--- src/rtl/bus_arb2x1.sv ---
// Purpose: round-robin arbiter letting two masters share one req/ack/resp slave
//          port, with an in-order tag FIFO that routes each read response back
//          to the master that issued the read.
// Latency: zero added cycles. Request and response paths are combinational.
// Backpressure: a master sees ack only when it is granted and the slave acks.
//          Reads are refused while RESP_DEPTH reads are outstanding; writes are
//          never refused by that limit.
//
// Ports:
//   clk_i, rst_i             clock, synchronous active-high reset
//   mN_req_i/we_i/addr_bi/   master N request fields (N = 0, 1)
//   be_bi/wdata_bi
//   mN_ack_o                 master N request accepted this cycle
//   mN_resp_o/rdata_bo       master N read data valid / read data
//   s_req_o/we_o/addr_bo/    slave request fields, taken from the granted master
//   be_bo/wdata_bo
//   s_ack_i                  slave accepted the request
//   s_resp_i/rdata_bi        slave read data valid / read data
//   err_o                    sticky: a response arrived with no read outstanding

// Purpose: generic synchronous FIFO with head peek and an occupancy count.
// Latency: a push is visible at the head on the cycle after it is written.
// Backpressure: a push into a full FIFO is dropped unless a pop happens in the
//          same cycle; a pop from an empty FIFO is ignored.
// Ports: push_vld/push_dat write side, pop_vld read side, head_dat is the
//        oldest entry, cnt/full/empty report occupancy.
module sync_fifo #(
  parameter int WIDTH = 1,
  parameter int DEPTH = 4
) (
  input  logic                     clk_i,
  input  logic                     rst_i,
  input  logic                     push_vld,
  input  logic [WIDTH-1:0]         push_dat,
  input  logic                     pop_vld,
  output logic [WIDTH-1:0]         head_dat,
  output logic [$clog2(DEPTH):0]   cnt,
  output logic                     full,
  output logic                     empty
);

  localparam int AW = $clog2(DEPTH);
  localparam int CW = AW + 1;

  logic [WIDTH-1:0] mem [DEPTH];
  logic [AW-1:0]    wr_ptr;
  logic [AW-1:0]    rd_ptr;
  logic             do_push;
  logic             do_pop;

  assign empty    = (cnt == '0);
  assign full     = (cnt == CW'(DEPTH));
  assign do_pop   = pop_vld && !empty;
  // A pop in the same cycle frees the slot the push needs.
  assign do_push  = push_vld && (!full || do_pop);
  assign head_dat = mem[rd_ptr];

  // Storage carries no reset: entries are only read when cnt says they are valid.
  always_ff @(posedge clk_i) begin
    if (do_push) begin
      mem[wr_ptr] <= push_dat;
    end
  end

  // DEPTH is a power of two, so the pointers wrap by natural overflow.
  always_ff @(posedge clk_i) begin
    if (rst_i) begin
      wr_ptr <= '0;
      rd_ptr <= '0;
      cnt    <= '0;
    end else begin
      if (do_push) begin
        wr_ptr <= wr_ptr + 1'b1;
      end
      if (do_pop) begin
        rd_ptr <= rd_ptr + 1'b1;
      end
      case ({do_push, do_pop})
        2'b10:   cnt <= cnt + 1'b1;
        2'b01:   cnt <= cnt - 1'b1;
        default: cnt <= cnt;
      endcase
    end
  end

endmodule

// Purpose: two-master to one-slave round-robin bus arbiter with read-response
//          routing through an in-order owner tag FIFO.
// Latency: combinational request, ack and response paths (zero added cycles).
// Backpressure: ungranted masters and reads blocked by a full tag FIFO see
//          ack=0 and must hold their request.
module bus_arb2x1 #(
  parameter int RESP_DEPTH = 4
) (
  input  logic        clk_i,
  input  logic        rst_i,

  input  logic        m0_req_i,
  input  logic        m0_we_i,
  input  logic [31:0] m0_addr_bi,
  input  logic [3:0]  m0_be_bi,
  input  logic [31:0] m0_wdata_bi,
  output logic        m0_ack_o,
  output logic        m0_resp_o,
  output logic [31:0] m0_rdata_bo,

  input  logic        m1_req_i,
  input  logic        m1_we_i,
  input  logic [31:0] m1_addr_bi,
  input  logic [3:0]  m1_be_bi,
  input  logic [31:0] m1_wdata_bi,
  output logic        m1_ack_o,
  output logic        m1_resp_o,
  output logic [31:0] m1_rdata_bo,

  output logic        s_req_o,
  output logic        s_we_o,
  output logic [31:0] s_addr_bo,
  output logic [3:0]  s_be_bo,
  output logic [31:0] s_wdata_bo,
  input  logic        s_ack_i,
  input  logic        s_resp_i,
  input  logic [31:0] s_rdata_bi,

  output logic        err_o
);

  localparam int CW = $clog2(RESP_DEPTH) + 1;

  // Round-robin state: the master granted most recently. Resets to 1 so
  // master 0 wins the first conflict.
  logic          last_q;
  logic          err_q;

  logic          m0_elig;
  logic          m1_elig;
  logic          grant_vld;
  logic          grant_sel;
  logic          accept;

  logic          tag_push;
  logic          tag_pop;
  logic          tag_head;
  logic          tag_full;
  logic          tag_empty;
  logic [CW-1:0] tag_cnt;

  // Blocking looks only at the registered count. A response popping the FIFO
  // this cycle does not unblock a read until the next cycle, which keeps
  // s_resp_i out of the ack path.
  assign m0_elig   = m0_req_i && (m0_we_i || !tag_full);
  assign m1_elig   = m1_req_i && (m1_we_i || !tag_full);
  assign grant_vld = m0_elig || m1_elig;

  always_comb begin
    grant_sel = 1'b0;
    if (m0_elig && m1_elig) begin
      grant_sel = ~last_q;
    end else begin
      grant_sel = m1_elig;
    end
  end

  // Slave request mux: all fields forced to zero when nobody is granted.
  always_comb begin
    s_req_o    = 1'b0;
    s_we_o     = 1'b0;
    s_addr_bo  = '0;
    s_be_bo    = '0;
    s_wdata_bo = '0;
    if (grant_vld) begin
      s_req_o = 1'b1;
      if (grant_sel) begin
        s_we_o     = m1_we_i;
        s_addr_bo  = m1_addr_bi;
        s_be_bo    = m1_be_bi;
        s_wdata_bo = m1_wdata_bi;
      end else begin
        s_we_o     = m0_we_i;
        s_addr_bo  = m0_addr_bi;
        s_be_bo    = m0_be_bi;
        s_wdata_bo = m0_wdata_bi;
      end
    end
  end

  assign accept   = grant_vld && s_ack_i;
  assign m0_ack_o = accept && !grant_sel;
  assign m1_ack_o = accept &&  grant_sel;

  // Only reads expect a response, so only reads record their owner.
  assign tag_push = accept && !s_we_o;

  // A response with nothing outstanding is dropped and flagged, never popped.
  assign tag_pop  = s_resp_i && !tag_empty;

  sync_fifo #(
    .WIDTH (1),
    .DEPTH (RESP_DEPTH)
  ) u_tag_fifo (
    .clk_i    (clk_i),
    .rst_i    (rst_i),
    .push_vld (tag_push),
    .push_dat (grant_sel),
    .pop_vld  (tag_pop),
    .head_dat (tag_head),
    .cnt      (tag_cnt),
    .full     (tag_full),
    .empty    (tag_empty)
  );

  assign m0_resp_o   = tag_pop && !tag_head;
  assign m1_resp_o   = tag_pop &&  tag_head;
  assign m0_rdata_bo = s_rdata_bi;
  assign m1_rdata_bo = s_rdata_bi;
  assign err_o       = err_q;

  always_ff @(posedge clk_i) begin
    if (rst_i) begin
      last_q <= 1'b1;
      err_q  <= 1'b0;
    end else begin
      if (accept) begin
        last_q <= grant_sel;
      end
      if (s_resp_i && tag_empty) begin
        err_q <= 1'b1;
      end
    end
  end

endmodule

--- config.mk ---
export PLATFORM = ihp-sg13g2
export DESIGN_NAME = bus_arb2x1
export DESIGN_NICKNAME = d
export VERILOG_FILES = /design/src/rtl/bus_arb2x1.sv
export SDC_FILE = /design/constraint.sdc
export NUM_CORES = 1
export LEC_CHECK = 0
export ABC_AREA = 1
export BUFFER_PORTS_ARGS = -buffer_cell sg13g2_buf_2
export CAP_MARGIN = 20
export CORE_MARGIN = 22
export CORE_UTILIZATION = 35
export CTS_CLUSTER_SIZE = 5
export DETAILED_ROUTE_END_ITERATION = 8
export GPL_ROUTABILITY_DRIVEN = 0
export MAX_ROUTING_LAYER = Metal4
export PLACE_DENSITY = 0.86
export SLEW_MARGIN = 20
export SYNTH_ARGS = -nofsm -noshare
export SYNTH_HDL_FRONTEND = slang
export SYNTH_SLANG_ARGS = --single-unit
--- constraint.sdc ---
create_clock -name clk_i -period 1.45 [get_ports clk_i]
set_input_delay 0.2175 -clock clk_i [delete_from_list [all_inputs] [get_ports clk_i]]
set_output_delay 0.2175 -clock clk_i [all_outputs]
set_load 0.01 [all_outputs]
## Word-level counts from Yosys, hierarchy flattened

Memories as Yosys holds them, arrays and structs flattened. A register that Yosys moved wholly into a read port is not among the register bits.
Cells that the tools add are included.

| cells by class | value |
|---|---|
| add/sub/neg operators | 4 |
| equality and inequality tests | 3 |
| mux-type cells | 15 |
| bitwise logic cells | 1 |
| reduce and logical (&&, ||, !) cells | 24 |

Operators with widths:

| operator | number |
|---|---|
| $mux W32 | 4 |
| $logic_and A1 B1 Y1 | 13 |
| $mux W4 | 2 |
| $mux W1 | 6 |
| $pmux W3 S2 | 1 |
| $logic_not A1 Y1 | 5 |
| $add A2 B1 Y2 const B | 2 |
| $logic_or A1 B1 Y1 | 4 |
| $mux W2 | 2 |
| $add A3 B1 Y3 const B | 1 |
| $eq A3 B3 Y1 const B | 1 |
| $logic_not A3 Y1 | 1 |
| $sub A3 B1 Y3 const B | 1 |
| $eq A2 B1 Y1 const B | 1 |
| $eq A2 B2 Y1 const B | 1 |
| $reduce_bool A2 Y1 | 1 |
| $not A1 Y1 | 1 |

| word-level totals | value |
|---|---|
| bits in registers | 9 |
| RAM bits | 4 |
| bits of input ports | 176 |
| output and inout bits | 139 |
| logic and storage cells | 53 |
| memories | 1 |

Memories:

| memory | words | bits a word | read ports | clocked after memory_dff | wr ports | RTL line | RTL |
|---|---|---|---|---|---|---|---|
| u_tag_fifo.mem | 4 | 1 | 1 | 1 | 1 | 45 | `logic [WIDTH-1:0] mem [DEPTH];` |

## Longest topological paths before layout

Gate-level depths: netlist of the first run.

| logic depth | value |
|---|---|
| depth in word-level cells | 13 |
| gate-level depth with buffers | 12 |
| gate-level depth less buffers | 11 |

## Modules after synthesis

From an unflattened synthesis of the first run, not the netlist that was laid out.

| second synthesis, totals | value |
|---|---|
| cells, all modules | 405 |
| area total of the unflattened synthesis | 3984.4 um^2 |

Modules (own cells, without submodules):

| module | times used | cells each | area each (um^2) |
|---|---|---|---|
| bus_arb2x1 | 1 | 323 | 2792.4 |
| sync_fifo | 1 | 82 | 1192.0 |

## Worst setup path before layout of the first run

Ideal clock, no wire load.

| path | value |
|---|---|
| kind | reg2out |
| start point | register u_tag_fifo.cnt[2] |
| end point | output port s_addr_bo[10] |
| arrival | 0.990 ns |
| setup slack | 0.243 ns |
| stages on the path, launching flop included | 11 |
| cells stage by stage | dfrbpq_1 > inv_2 > nor3_1 > a21oi_2 > inv_1 > nand2_1 > buf_1 > buf_2 > buf_1 > nand3_1 > o21ai_1 |

| on the way | value |
|---|---|
| cells in the longest elaborated chain, start to end | 8 |
| elaborated cells between the ends (all ways) | 11 |
| those cells by class | eq/ne: 1; mux: 3; reduce/logical: 7 |

RTL lines:

| element | RTL line | RTL |
|---|---|---|
| start: declaration | 37 | `output logic [$clog2(DEPTH):0] cnt,` |
| start signal: assignment | 79 | `2'b10: cnt <= cnt + 1'b1;` |
| start signal: assignment | 80 | `2'b01: cnt <= cnt - 1'b1;` |
| start signal: assignment | 81 | `default: cnt <= cnt;` |
| $eq A3 B3 Y1 * | 52 | `assign full = (cnt == CW'(DEPTH));` |
| $logic_not A1 Y1 * | 152, 153 |  |
| $logic_or A1 B1 Y1 (on tied branches) | 152, 153 |  |
| $logic_and A1 B1 Y1 (on tied branches) | 152, 153 |  |
| $logic_and A1 B1 Y1 | 158 | `if (m0_elig && m1_elig) begin` |
| $mux W1 | 158 |  |
| $mux W32 | 174 | `if (grant_sel) begin` |
| $mux W32 * | 172 | `if (grant_vld) begin` |
| end: declaration | 119 | `output logic [31:0] s_addr_bo,` |

Mark *: on every way between the ends. The rest lies on a longest branch, timed or not.

## Worst setup path in the final report of the first run

| path | value |
|---|---|
| start point | register u_tag_fifo.cnt[1] |
| end point | output port s_wdata_bo[30] |

| on the way | value |
|---|---|
| cells in the longest elaborated chain, start to end | 8 |
| elaborated cells between the ends (all ways) | 11 |
| those cells by class | eq/ne: 1; mux: 3; reduce/logical: 7 |

RTL lines:

| element | RTL line | RTL |
|---|---|---|
| $eq A3 B3 Y1 * | 52 |  |
| $logic_not A1 Y1 * | 152, 153 |  |
| $logic_or A1 B1 Y1 (on tied branches) | 152, 153 |  |
| $logic_and A1 B1 Y1 (on tied branches) | 152, 153 |  |
| $logic_and A1 B1 Y1 | 158 |  |
| $mux W1 | 158 |  |
| $mux W32 | 174 |  |
| $mux W32 * | 172 |  |
| end: declaration | 121 | `output logic [31:0] s_wdata_bo,` |

Marks and branches as above.

==> results.py, run 1 <==
metrics = {
    "critical_path": {
        "critPathKind": "register to output port",
        "crit_path_frequent_cell": "buf_16",
        "worst_ep_arrival_time_ps": 1320,
        "startpoint_type": "register",
        "endpoint_kind": "output port",
        "crit_family": "buffers and inverters",
        "worst_path_cell_trace": "nor2_2 -> nand3_1 -> nand3_1 -> nand2_2 -> buf_8 -> buf_16 -> buf_16 -> buf_16 -> o21ai_1 -> buf_2",
        "largest_driver_fanout_on_the_critical_path": 6,
        "buf_inv_stages_crit_path": 5,
        "worst_ep_required_time_ps": 1230,
        "worst_path_max_delay_cell": "dfrbpq_2",
        "critPathMaxStageDelay_ps": 210,
    },
    "routing": {
        "detailroute.wirelength.metal3_um": 6550,
        "metal2_length_um": 9440,
        "route.vias.total": 3328,
        "detailroute.wirelength.metal4_um": 679,
        "drc": 0,
        "routedWlPerCell_um": 26.8,
        "avgViaCountPerCell": 5.36,
        "postRouteAntennaNets": 0,
        "drtPass1Iterations": 4,
        "drt-total-wl_um": 16700,
        "drtIter0Drc": 205,
    },
    "cells_and_area": {
        "antennaDiodeCount": 0,
        "num-nets-final": 798,
        "layout.cells.non_filler": 621,
        "layout-drive-gt1-share_pct": 47.2,
        "flow.area_growth_from_synthesis_pct": 87.0,
    },
    "global_routing": {
        "globalRouteOverflowTotal": 0,
        "vias_in_the_first_global_route": 3126,
        "number_of_antenna_violations_at_the_first_check_in_global_routing": 0,
        "grt.total_usage_pct": 13.0,
        "pin_count_of_the_biggest_net_entering_global_routing": 9,
        "grt_pass1_wl_um": 22400,
    },
    "sta": {
        "final-setup-viol-count": 43,
        "drv_fanout": 0,
        "timing.clock.skew_ps": 5.28,
        "setup_ws_final_ps": -91.0,
        "finalCriticalPeriod_ps": 1540,
        "max_clock_freq_mhz": 649,
        "timing_worst_slew_pin_value_ps": 216,
        "fin_tns_setup_ps": -1500,
        "slew_viol_final": 0,
        "rsz0062_at_grt": "true",
        "finalCritPeriodShare_pct": 106,
        "slew_headroom_pct": 91.4,
        "finalHoldViolCount": 0,
    },
    "die": {
        "boundaryPins": 315,
        "floorplan.initialDensity_pct": 35.5,
        "placement_rows": 27,
        "die_area_um2": 21700,
        "nWellTaps": 0,
        "dieHeight_um": 147,
        "floorplan.core_area_um2": 10500,
        "floorplan.die.width_um": 147,
    },
    "clocking": {
        "cts-root-buf": "buf_4",
        "clock_sinks": 15,
        "worst_skew_pair.late_latency_ps": 180,
        "tritoncts_clock_tree": "built",
        "postCtsHoldBufs": 0,
        "max_clock_buf_depth": 2,
        "htree_num_levels": 2,
        "cts-buffers-inserted": 5,
        "clk_pin_slew_worst_paths_ps": 40,
    },
    "logic_synthesis": {
        "synth.yosys.seq_area_share_pct": 19.6,
        "yosys_register_bits": 15,
        "syn_area_per_cell_um2": 9.38,
        "synth_cell_types": 21,
        "synth.cell_area_um2": 3740,
        "postSynthCellCount": 399,
        "yosys_warnings": 1,
    },
    "pwr": {
        "power_density_nw_per_um2": 390,
        "worst_vdd_drop_uv": 7160,
        "leakagePower_nw": 293,
    },
    "place": {
        "placement.io_buffers": 218,
        "dp_hpwl_um": 13900,
        "post-place-cells": 595,
    },
    "worst_hold_path": {
        "min-delay-path-class": "input port to register",
    },
    "outcome": {
        "failed_checks": "negative setup slack",
        "run_status": "finished with violations",
    },
    "flow_run": {
        "drv_cap": 0,
    },
}
==> cells in the mapped netlist <==
| cell type | n | area (um^2) |
|---|---|---|
| tiehi | 1 | 7.26 |
| nor2b_1 | 4 | 36.3 |
| o21ai_1 | 76 | 689 |
| a21oi_2 | 1 | 14.5 |
| nor3_1 | 5 | 45.4 |
| buf_8 | 1 | 23.6 |
| inv_2 | 1 | 7.26 |
| nand2_2 | 5 | 54.4 |
| nand4_1 | 1 | 10.9 |
| buf_2 | 2 | 18.1 |
| dfrbpq_1 | 15 | 735 |
| nor2_1 | 6 | 43.5 |
| nand2_1 | 21 | 152 |
| inv_1 | 85 | 463 |
| buf_1 | 86 | 624 |
| nand3_1 | 78 | 708 |
| a21oi_1 | 6 | 54.4 |
| and2_1 | 1 | 9.07 |
| nor2_2 | 2 | 21.8 |
| nand2b_1 | 1 | 9.07 |
| xnor2_1 | 1 | 14.5 |
==> cells in the final DEF, fill, tap and decap left out, types with 5 or more instances in the layout <==
| master | Yosys | final |
|---|---|---|
| tiehi | 1 | 15 |
| nor2_1 | 6 | 5 |
| nand2_1 | 21 | 19 |
| buf_16 | 0 | 21 |
| buf_2 | 2 | 223 |
| nand2_2 | 5 | 7 |
| buf_4 | 0 | 8 |
| buf_1 | 86 | 21 |
| inv_1 | 85 | 84 |
| dfrbpq_1 | 15 | 12 |
| nand3_1 | 78 | 78 |
| a21oi_1 | 6 | 6 |
| o21ai_1 | 76 | 76 |
| buf_8 | 1 | 23 |
==> metrics by stage <==
stage               power, mW  utilization [%]  setup slack [ps]  cell area, um^2  hold slack [ps]
floorplan                1.40                -               243             3840              266
global placement         1.93             53.9               106             5680              279
detailed placement       2.00             54.1             -7.29             5700              285
CTS                      2.44             59.6             -69.9             6270              183
global route             2.87             66.4              -160             7000              186
finish                   2.73             66.4             -91.0             7000              187
==> layer usage <==
layer   vias up  GRT usage, %  part of all wire (%)
Metal4        0         0.558                   4.1
Metal2     1526          25.4                    57
Metal3      153          12.9                    39
Metal1     1649             -                     -
Metal5        -             -                     0
==> power breakdown <==
group / switching [mW] / internal (mW)
sequential: 0.0490 / 0.708
clock: 0.102 / 0.128
combinational: 0.780 / 0.964
==> cell families (layout without fill, tap and decap cells) <==
| kind of cell | Yosys count | in the layout | share of synthesized area (%) |
|---|---|---|---|
| XOR/XNOR | 1 | 1 | 0.388 |
| AO/OA/AOI/OAI | 83 | 83 | 20.3 |
| flip-flops | 15 | 15 | 19.6 |
| buffers and inverters | 175 | 383 | 30.4 |
| other | 1 | 15 | 0.194 |
| AND/OR/NAND/NOR | 124 | 124 | 29.1 |
==> path summary, 6_finish.rpt <==
check             depth (start not counted)               from              endpoint  slack (ps)
setup reg to reg                         14  u_tag_fifo.cnt[1]     u_tag_fifo.cnt[0]          30
setup / recovery                         10  u_tag_fifo.cnt[1]        s_wdata_bo[30]         -90
hold reg to reg                           2  u_tag_fifo.mem[3]     u_tag_fifo.mem[3]         290
hold / removal                            2              rst_i  u_tag_fifo.wr_ptr[1]         190
==> layout make-up <==
class	count	area [um^2]
tie	15	109
clock buffer	5	72.6
clock inverter	1	5.44
timing repair buffer	291	3710
inverter	86	474
fill	550	3540
multi-input combinational	208	1880
sequential	15	740
==> repair_timing <==
action	in CTS	in global routing
pin swaps	21	35
setup buffers	5	15
endpoints found under the hold margin	0	0
endpoints found under the setup margin	67	71
resized for setup	59	50
Note: power is estimated with default switching activity, not from simulation.
==> run 2: changes to the inputs <==
--- a/config.mk
+++ b/config.mk
@@ -9,12 +9,12 @@
 export BUFFER_PORTS_ARGS = -buffer_cell sg13g2_buf_2
 export CAP_MARGIN = 20
 export CORE_MARGIN = 22
-export CORE_UTILIZATION = 35
+export CORE_UTILIZATION = 32
 export CTS_CLUSTER_SIZE = 5
 export DETAILED_ROUTE_END_ITERATION = 8
 export GPL_ROUTABILITY_DRIVEN = 0
 export MAX_ROUTING_LAYER = Metal4
-export PLACE_DENSITY = 0.86
+export PLACE_DENSITY = 0.83
 export SLEW_MARGIN = 20
 export SYNTH_ARGS = -nofsm -noshare
 export SYNTH_HDL_FRONTEND = slang
==> constraint.sdc (replaced) <==
create_clock -name clk_i -period 1.3 [get_ports clk_i]
set_input_delay 0.195 -clock clk_i [delete_from_list [all_inputs] [get_ports clk_i]]
set_output_delay 0.195 -clock clk_i [all_outputs]
set_load 0.01 [all_outputs]
==> run 2 against run 1 <==
The flow still finishes with violations (negative setup slack). Via count fell by 2.1%. Sequential share of layout area barely moved. Total power rose by 12%. Sequential power rose by 12%. Clock skew barely moved. Largest cell class unchanged.
==> results.py, run 2 (synthesis gave the netlist of run 1 again) <==
metrics = {
    "outcome": {
        "run_status": "finished with violations",
        "failed_checks": "negative setup slack",
    },
    "global_routing": {
        "globalRouteOverflowTotal": 0,
        "grt_util_metal3_pct": 12.6,
        "pin_count_of_the_biggest_net_entering_global_routing": 9,
        "grt.metal4_usage_pct": 0.670,
        "grt_pass1_wl_um": 22200,
        "number_of_antenna_violations_at_the_first_check_in_global_routing": 0,
        "globalRoute.busiestLayer": "Metal2",
        "grt.total_usage_pct": 11.8,
        "vias_in_the_first_global_route": 3088,
        "grtUsagemetal2_pct": 22.0,
    },
    "pwr": {
        "report.power.total_mw": 3.06,
        "leakagePower_nw": 345,
        "worst_vdd_drop_uv": 6340,
        "power_density_nw_per_um2": 438,
    },
    "cells_and_area": {
        "final_cell_mix": "buf_2, inv_1, nand3_1",
        "num-nets-final": 803,
        "antennaDiodeCount": 0,
        "multi_input_area_um2": 1890,
        "flow.area_growth_from_synthesis_pct": 86.9,
        "final-seq-area_um2": 740,
        "layout.cells.most_common": "buf_2",
        "finish.utilization_pct": 61.2,
        "final_cell_area_um2": 6990,
        "fillerInstances": 634,
        "layout-drive-gt1-share_pct": 47.1,
    },
    "die": {
        "floorplan.initialDensity_pct": 32.7,
        "floorplan.die.width_um": 152,
        "floorplan.core_area_um2": 11400,
        "dieHeight_um": 152,
        "boundaryPins": 315,
        "die_area_um2": 23100,
        "placement_rows": 28,
        "nWellTaps": 0,
    },
    "clocking": {
        "worst_skew_pair.late_latency_ps": 180,
        "clock_sinks": 15,
        "tritoncts_clock_tree": "built",
        "htree_num_levels": 2,
        "clk_pin_slew_worst_paths_ps": 40,
        "postCtsHoldBufs": 0,
        "cts-buffers-inserted": 5,
        "max_clock_buf_depth": 2,
        "cts-root-buf": "buf_4",
    },
    "sta": {
        "rsz0062_at_grt": "true",
        "timing.clock.skew_ps": 5.02,
        "slew_viol_final": 0,
        "drv_fanout": 0,
        "finalCritPeriodShare_pct": 114,
        "whs_ps": 159,
        "timing_worst_slew_pin_value_ps": 241,
        "final-setup-viol-count": 80,
        "finalHoldViolCount": 0,
        "max_clock_freq_mhz": 673,
        "slew_headroom_pct": 90.4,
        "finalCriticalPeriod_ps": 1490,
        "setup_ws_final_ps": -185,
    },
    "place": {
        "placement.io_buffers": 218,
        "dp_hpwl_um": 13400,
        "place_area_um2": 5790,
        "worst_setup_timing_slack_at_the_placement_stage_ps": -52.6,
    },
    "critical_path": {
        "critPathKind": "register to output port",
        "critPathMaxStageDelay_ps": 210,
        "endpoint_kind": "output port",
        "startpoint_type": "register",
        "worst_path_cell_trace": "inv_4 -> nor3_2 -> a21oi_2 -> nand2_2 -> buf_8 -> buf_16 -> buf_16 -> nand3_1 -> o21ai_1 -> buf_2",
        "buf_inv_stages_crit_path": 5,
        "largest_driver_fanout_on_the_critical_path": 7,
        "crit_path_frequent_cell": "buf_16",
        "worst_ep_required_time_ps": 1110,
        "crit_family": "buffers and inverters",
        "worst_path_max_delay_cell": "dfrbpq_2",
        "worst_ep_arrival_time_ps": 1290,
    },
    "routing": {
        "drtPass1Iterations": 4,
        "drc": 0,
        "avgViaCountPerCell": 5.20,
        "route.vias.total": 3258,
        "drt-total-wl_um": 16200,
        "routedWlPerCell_um": 25.9,
        "postRouteAntennaNets": 0,
        "drtIter0Drc": 192,
    },
    "flow_run": {
        "drv_cap": 0,
    },
    "worst_hold_path": {
        "min-delay-path-class": "input port to register",
    },
}
==> run 2: changes by cell type in the layout (fill, tap and decap cells not counted), moves of 2 or more <==
| cell | previous run | this run |
|---|---|---|
| buf_8 | 23 | 15 |
| nand2_1 | 19 | 17 |
| buf_2 | 223 | 229 |
| buf_4 | 8 | 6 |
| buf_16 | 21 | 23 |
| nand2_2 | 7 | 9 |
| buf_1 | 21 | 28 |
==> run 2: worst paths after layout <==
check	from	to	slack, ps	cells after the start
setup / recovery	u_tag_fifo.cnt[2]	s_addr_bo[2]	-190	10
hold / removal	rst_i	u_tag_fifo.rd_ptr[0]	160	2
setup reg to reg	u_tag_fifo.cnt[2]	u_tag_fifo.cnt[0]	-110	13
hold reg to reg	u_tag_fifo.mem[2]	u_tag_fifo.mem[2]	300	2
==> run 2: metal layers <==
metal   wire [um]  up-vias
Metal4        704        0
Metal2       8840     1493
Metal3       6650      108
Metal1          -     1657
Metal5          0        -
==> run 2: where the power goes <==
group	switching, mW	internal, mW
Sequential	0.0593	0.790
Combinational	0.864	1.09
Clock	0.115	0.143
==> run 2: cell type report <==
type,count,share of cell area (%)
Tie cell,15,1.56
Timing Repair Buffer,296,52.8
Sequential cell,15,10.6
Inverter,86,6.85
Multi-Input combinational cell,208,27.1
Clock inverter,1,0.0778
Clock buffer,5,1.04
==> run 2: repair_timing <==
item,4_1_cts,5_1_grt
setup endpoints to repair,71,83
setup buffers,20,17
pin swaps,22,45
gates resized for setup,46,43
==> run 2: through the flow <==
| stage | setup TNS [ps] | cells |
|---|---|---|
| CTS | -5720 | 614 |
| floorplan | 0 | 413 |
| global placement | 0 | 591 |
| detailed placement | -778 | 591 |
| finish | -9700 | 626 |
| global route | -17040 | 626 |
==> run 2: worst register-to-register path, stage by stage, from the launching register on <==
cell and delay [ps]:
dfrbpq_2 210, inv_4 40, nor3_2 130, a21oi_2 110, nand2_2 70, buf_8 110, buf_1 80, nand2_2 40
nand2_2 40, buf_2 90, nand3_1 130, nand2_1 90, xnor2_1 100, nor2_1 40
==> run 3: changes to the inputs <==
--- a/config.mk
+++ b/config.mk
@@ -15,6 +15,7 @@
 export GPL_ROUTABILITY_DRIVEN = 0
 export MAX_ROUTING_LAYER = Metal4
 export PLACE_DENSITY = 0.83
+export REMOVE_ABC_BUFFERS = 1
 export SLEW_MARGIN = 20
 export SYNTH_ARGS = -nofsm -noshare
 export SYNTH_HDL_FRONTEND = slang
==> run 3 against run 2 <==
The run still ends with negative setup slack unresolved. Sequential cell count unchanged. Sequential power down 0.8%. Critical path depth down 1. Die area unchanged.
==> results.py, run 3 (synthesis gave the netlist of run 1 again) <==
metrics = {
    "global_routing": {
        "pin_count_of_the_biggest_net_entering_global_routing": 9,
        "number_of_antenna_violations_at_the_first_check_in_global_routing": 0,
        "globalRouteOverflowTotal": 0,
        "grt.total_usage_pct": 14.3,
        "grt_pass1_wl_um": 25800,
        "vias_in_the_first_global_route": 3035,
    },
    "critical_path": {
        "endpoint_kind": "output port",
        "startpoint_type": "register",
        "worst_ep_arrival_time_ps": 1280,
        "critPathKind": "register to output port",
        "worst_ep_required_time_ps": 1110,
        "largest_driver_fanout_on_the_critical_path": 6,
    },
    "die": {
        "dieHeight_um": 152,
        "nWellTaps": 0,
        "die_area_um2": 23100,
        "placement_rows": 28,
        "floorplan.die.width_um": 152,
        "floorplan.initialDensity_pct": 32.7,
        "boundaryPins": 315,
        "floorplan.core_area_um2": 11400,
    },
    "place": {
        "dp_hpwl_um": 15900,
        "place_area_um2": 5730,
        "placement.io_buffers": 218,
        "post-place-cells": 590,
    },
    "clocking": {
        "worst_skew_pair.late_latency_ps": 180,
        "cts-buffers-inserted": 5,
        "clock_sinks": 15,
        "postCtsHoldBufs": 0,
        "clk_pin_slew_worst_paths_ps": 40,
        "tritoncts_clock_tree": "built",
        "htree_num_levels": 2,
        "max_clock_buf_depth": 2,
        "cts-root-buf": "buf_4",
    },
    "routing": {
        "drtPass1Iterations": 4,
        "route.vias.total": 3406,
        "drtIter0Drc": 188,
        "drc": 0,
        "routedWlPerCell_um": 30.5,
        "postRouteAntennaNets": 0,
        "avgViaCountPerCell": 5.43,
        "drt-total-wl_um": 19100,
    },
    "flow_run": {
        "drv_cap": 0,
    },
    "sta": {
        "timing.clock.skew_ps": 3.77,
        "setup_ws_final_ps": -171,
        "finalHoldViolCount": 0,
        "final-setup-viol-count": 80,
        "slew_viol_final": 0,
        "drv_fanout": 0,
        "slew_headroom_pct": 92.1,
        "finalCriticalPeriod_ps": 1470,
        "finalCritPeriodShare_pct": 113,
        "fin_tns_setup_ps": -9240,
        "max_clock_freq_mhz": 680,
        "rsz0062_at_grt": "true",
        "timing_worst_slew_pin_value_ps": 197,
    },
    "cells_and_area": {
        "layout.cells.non_filler": 627,
        "layout.cells.most_common": "buf_2",
        "fillerInstances": 575,
        "antennaDiodeCount": 0,
        "final_cell_mix": "buf_2, inv_1, nand3_1",
        "flow.area_growth_from_synthesis_pct": 92.5,
        "final_cell_area_um2": 7200,
        "num-nets-final": 804,
        "layout-drive-gt1-share_pct": 47.8,
    },
    "outcome": {
        "run_status": "finished with violations",
        "failed_checks": "negative setup slack",
    },
    "pwr": {
        "report.power.total_mw": 3.15,
        "power_density_nw_per_um2": 438,
        "worst_vdd_drop_uv": 6570,
        "leakagePower_nw": 347,
    },
    "worst_hold_path": {
        "min-delay-path-class": "input port to register",
    },
}
-- run 3: metrics by stage --
| stage | hold WS (ps) | worst slack (ps) | utilization [%] |
|---|---|---|---|
| after global placement | 279 | 36.6 | 50.1 |
| after detailed placement | 282 | -164 | 50.2 |
| after global routing | 123 | -298 | 63.0 |
| after CTS | 126 | -131 | 58.4 |
| after floorplan | 248 | -744 | - |
| final | 129 | -171 | 63.0 |
-- run 3: final timing paths --
path / from / end / slack, ps / depth (start not counted)
max: u_tag_fifo.cnt[2] / s_wdata_bo[22] / -170 / 9
min: rst_i / err_o / 130 / 2
max reg2reg: u_tag_fifo.cnt[2] / u_tag_fifo.mem[1] / -130 / 12
min reg2reg: u_tag_fifo.mem[3] / u_tag_fifo.mem[3] / 290 / 2
-- run 3: what timing repair did --
item | CTS | global route
setup buffers | 18 | 16
gates resized for setup | 68 | 44
pin swaps | 23 | 33
hold endpoints to repair | 0 | 0
endpoints found under the setup margin | 79 | 83
-- run 3: layer usage --
metal	wire length, um	part of all wire [%]	GRT usage (%)	up-vias
Metal1	-	-	-	1658
Metal2	10000	52	26.0	1597
Metal5	0	0	-	-
Metal4	946	4.9	0.256	0
Metal3	8190	43	16.0	151
-- run 3: cell type report --
cell class / instances / area, um^2 / area share, %
clock inverter: 1 / 5.44 / 0.0756
multi-input combinational: 208 / 1910 / 26.6
inverter: 86 / 475 / 6.60
clock buffer: 5 / 72.6 / 1.01
timing repair buffer: 297 / 3890 / 54.0
sequential: 15 / 740 / 10.3
tie: 15 / 109 / 1.51
-- run 3: critical path: stages, from the launching register on --
cell and delay, ps:
dfrbpq_2 190, buf_2 80, nand3_1 100, nand3_1 90, nand2_2 90, buf_8 120
buf_16 90, buf_16 70, o21ai_1 120, buf_2 130
-- run 3: report_power, final --
part | switching [mW] | total (mW) | internal, mW
registers | 0.0534 | 0.843 | 0.790
clock network | 0.113 | 0.257 | 0.143
logic | 0.891 | 2.05 | 1.16
total | 1.06 | 3.15 | 2.09
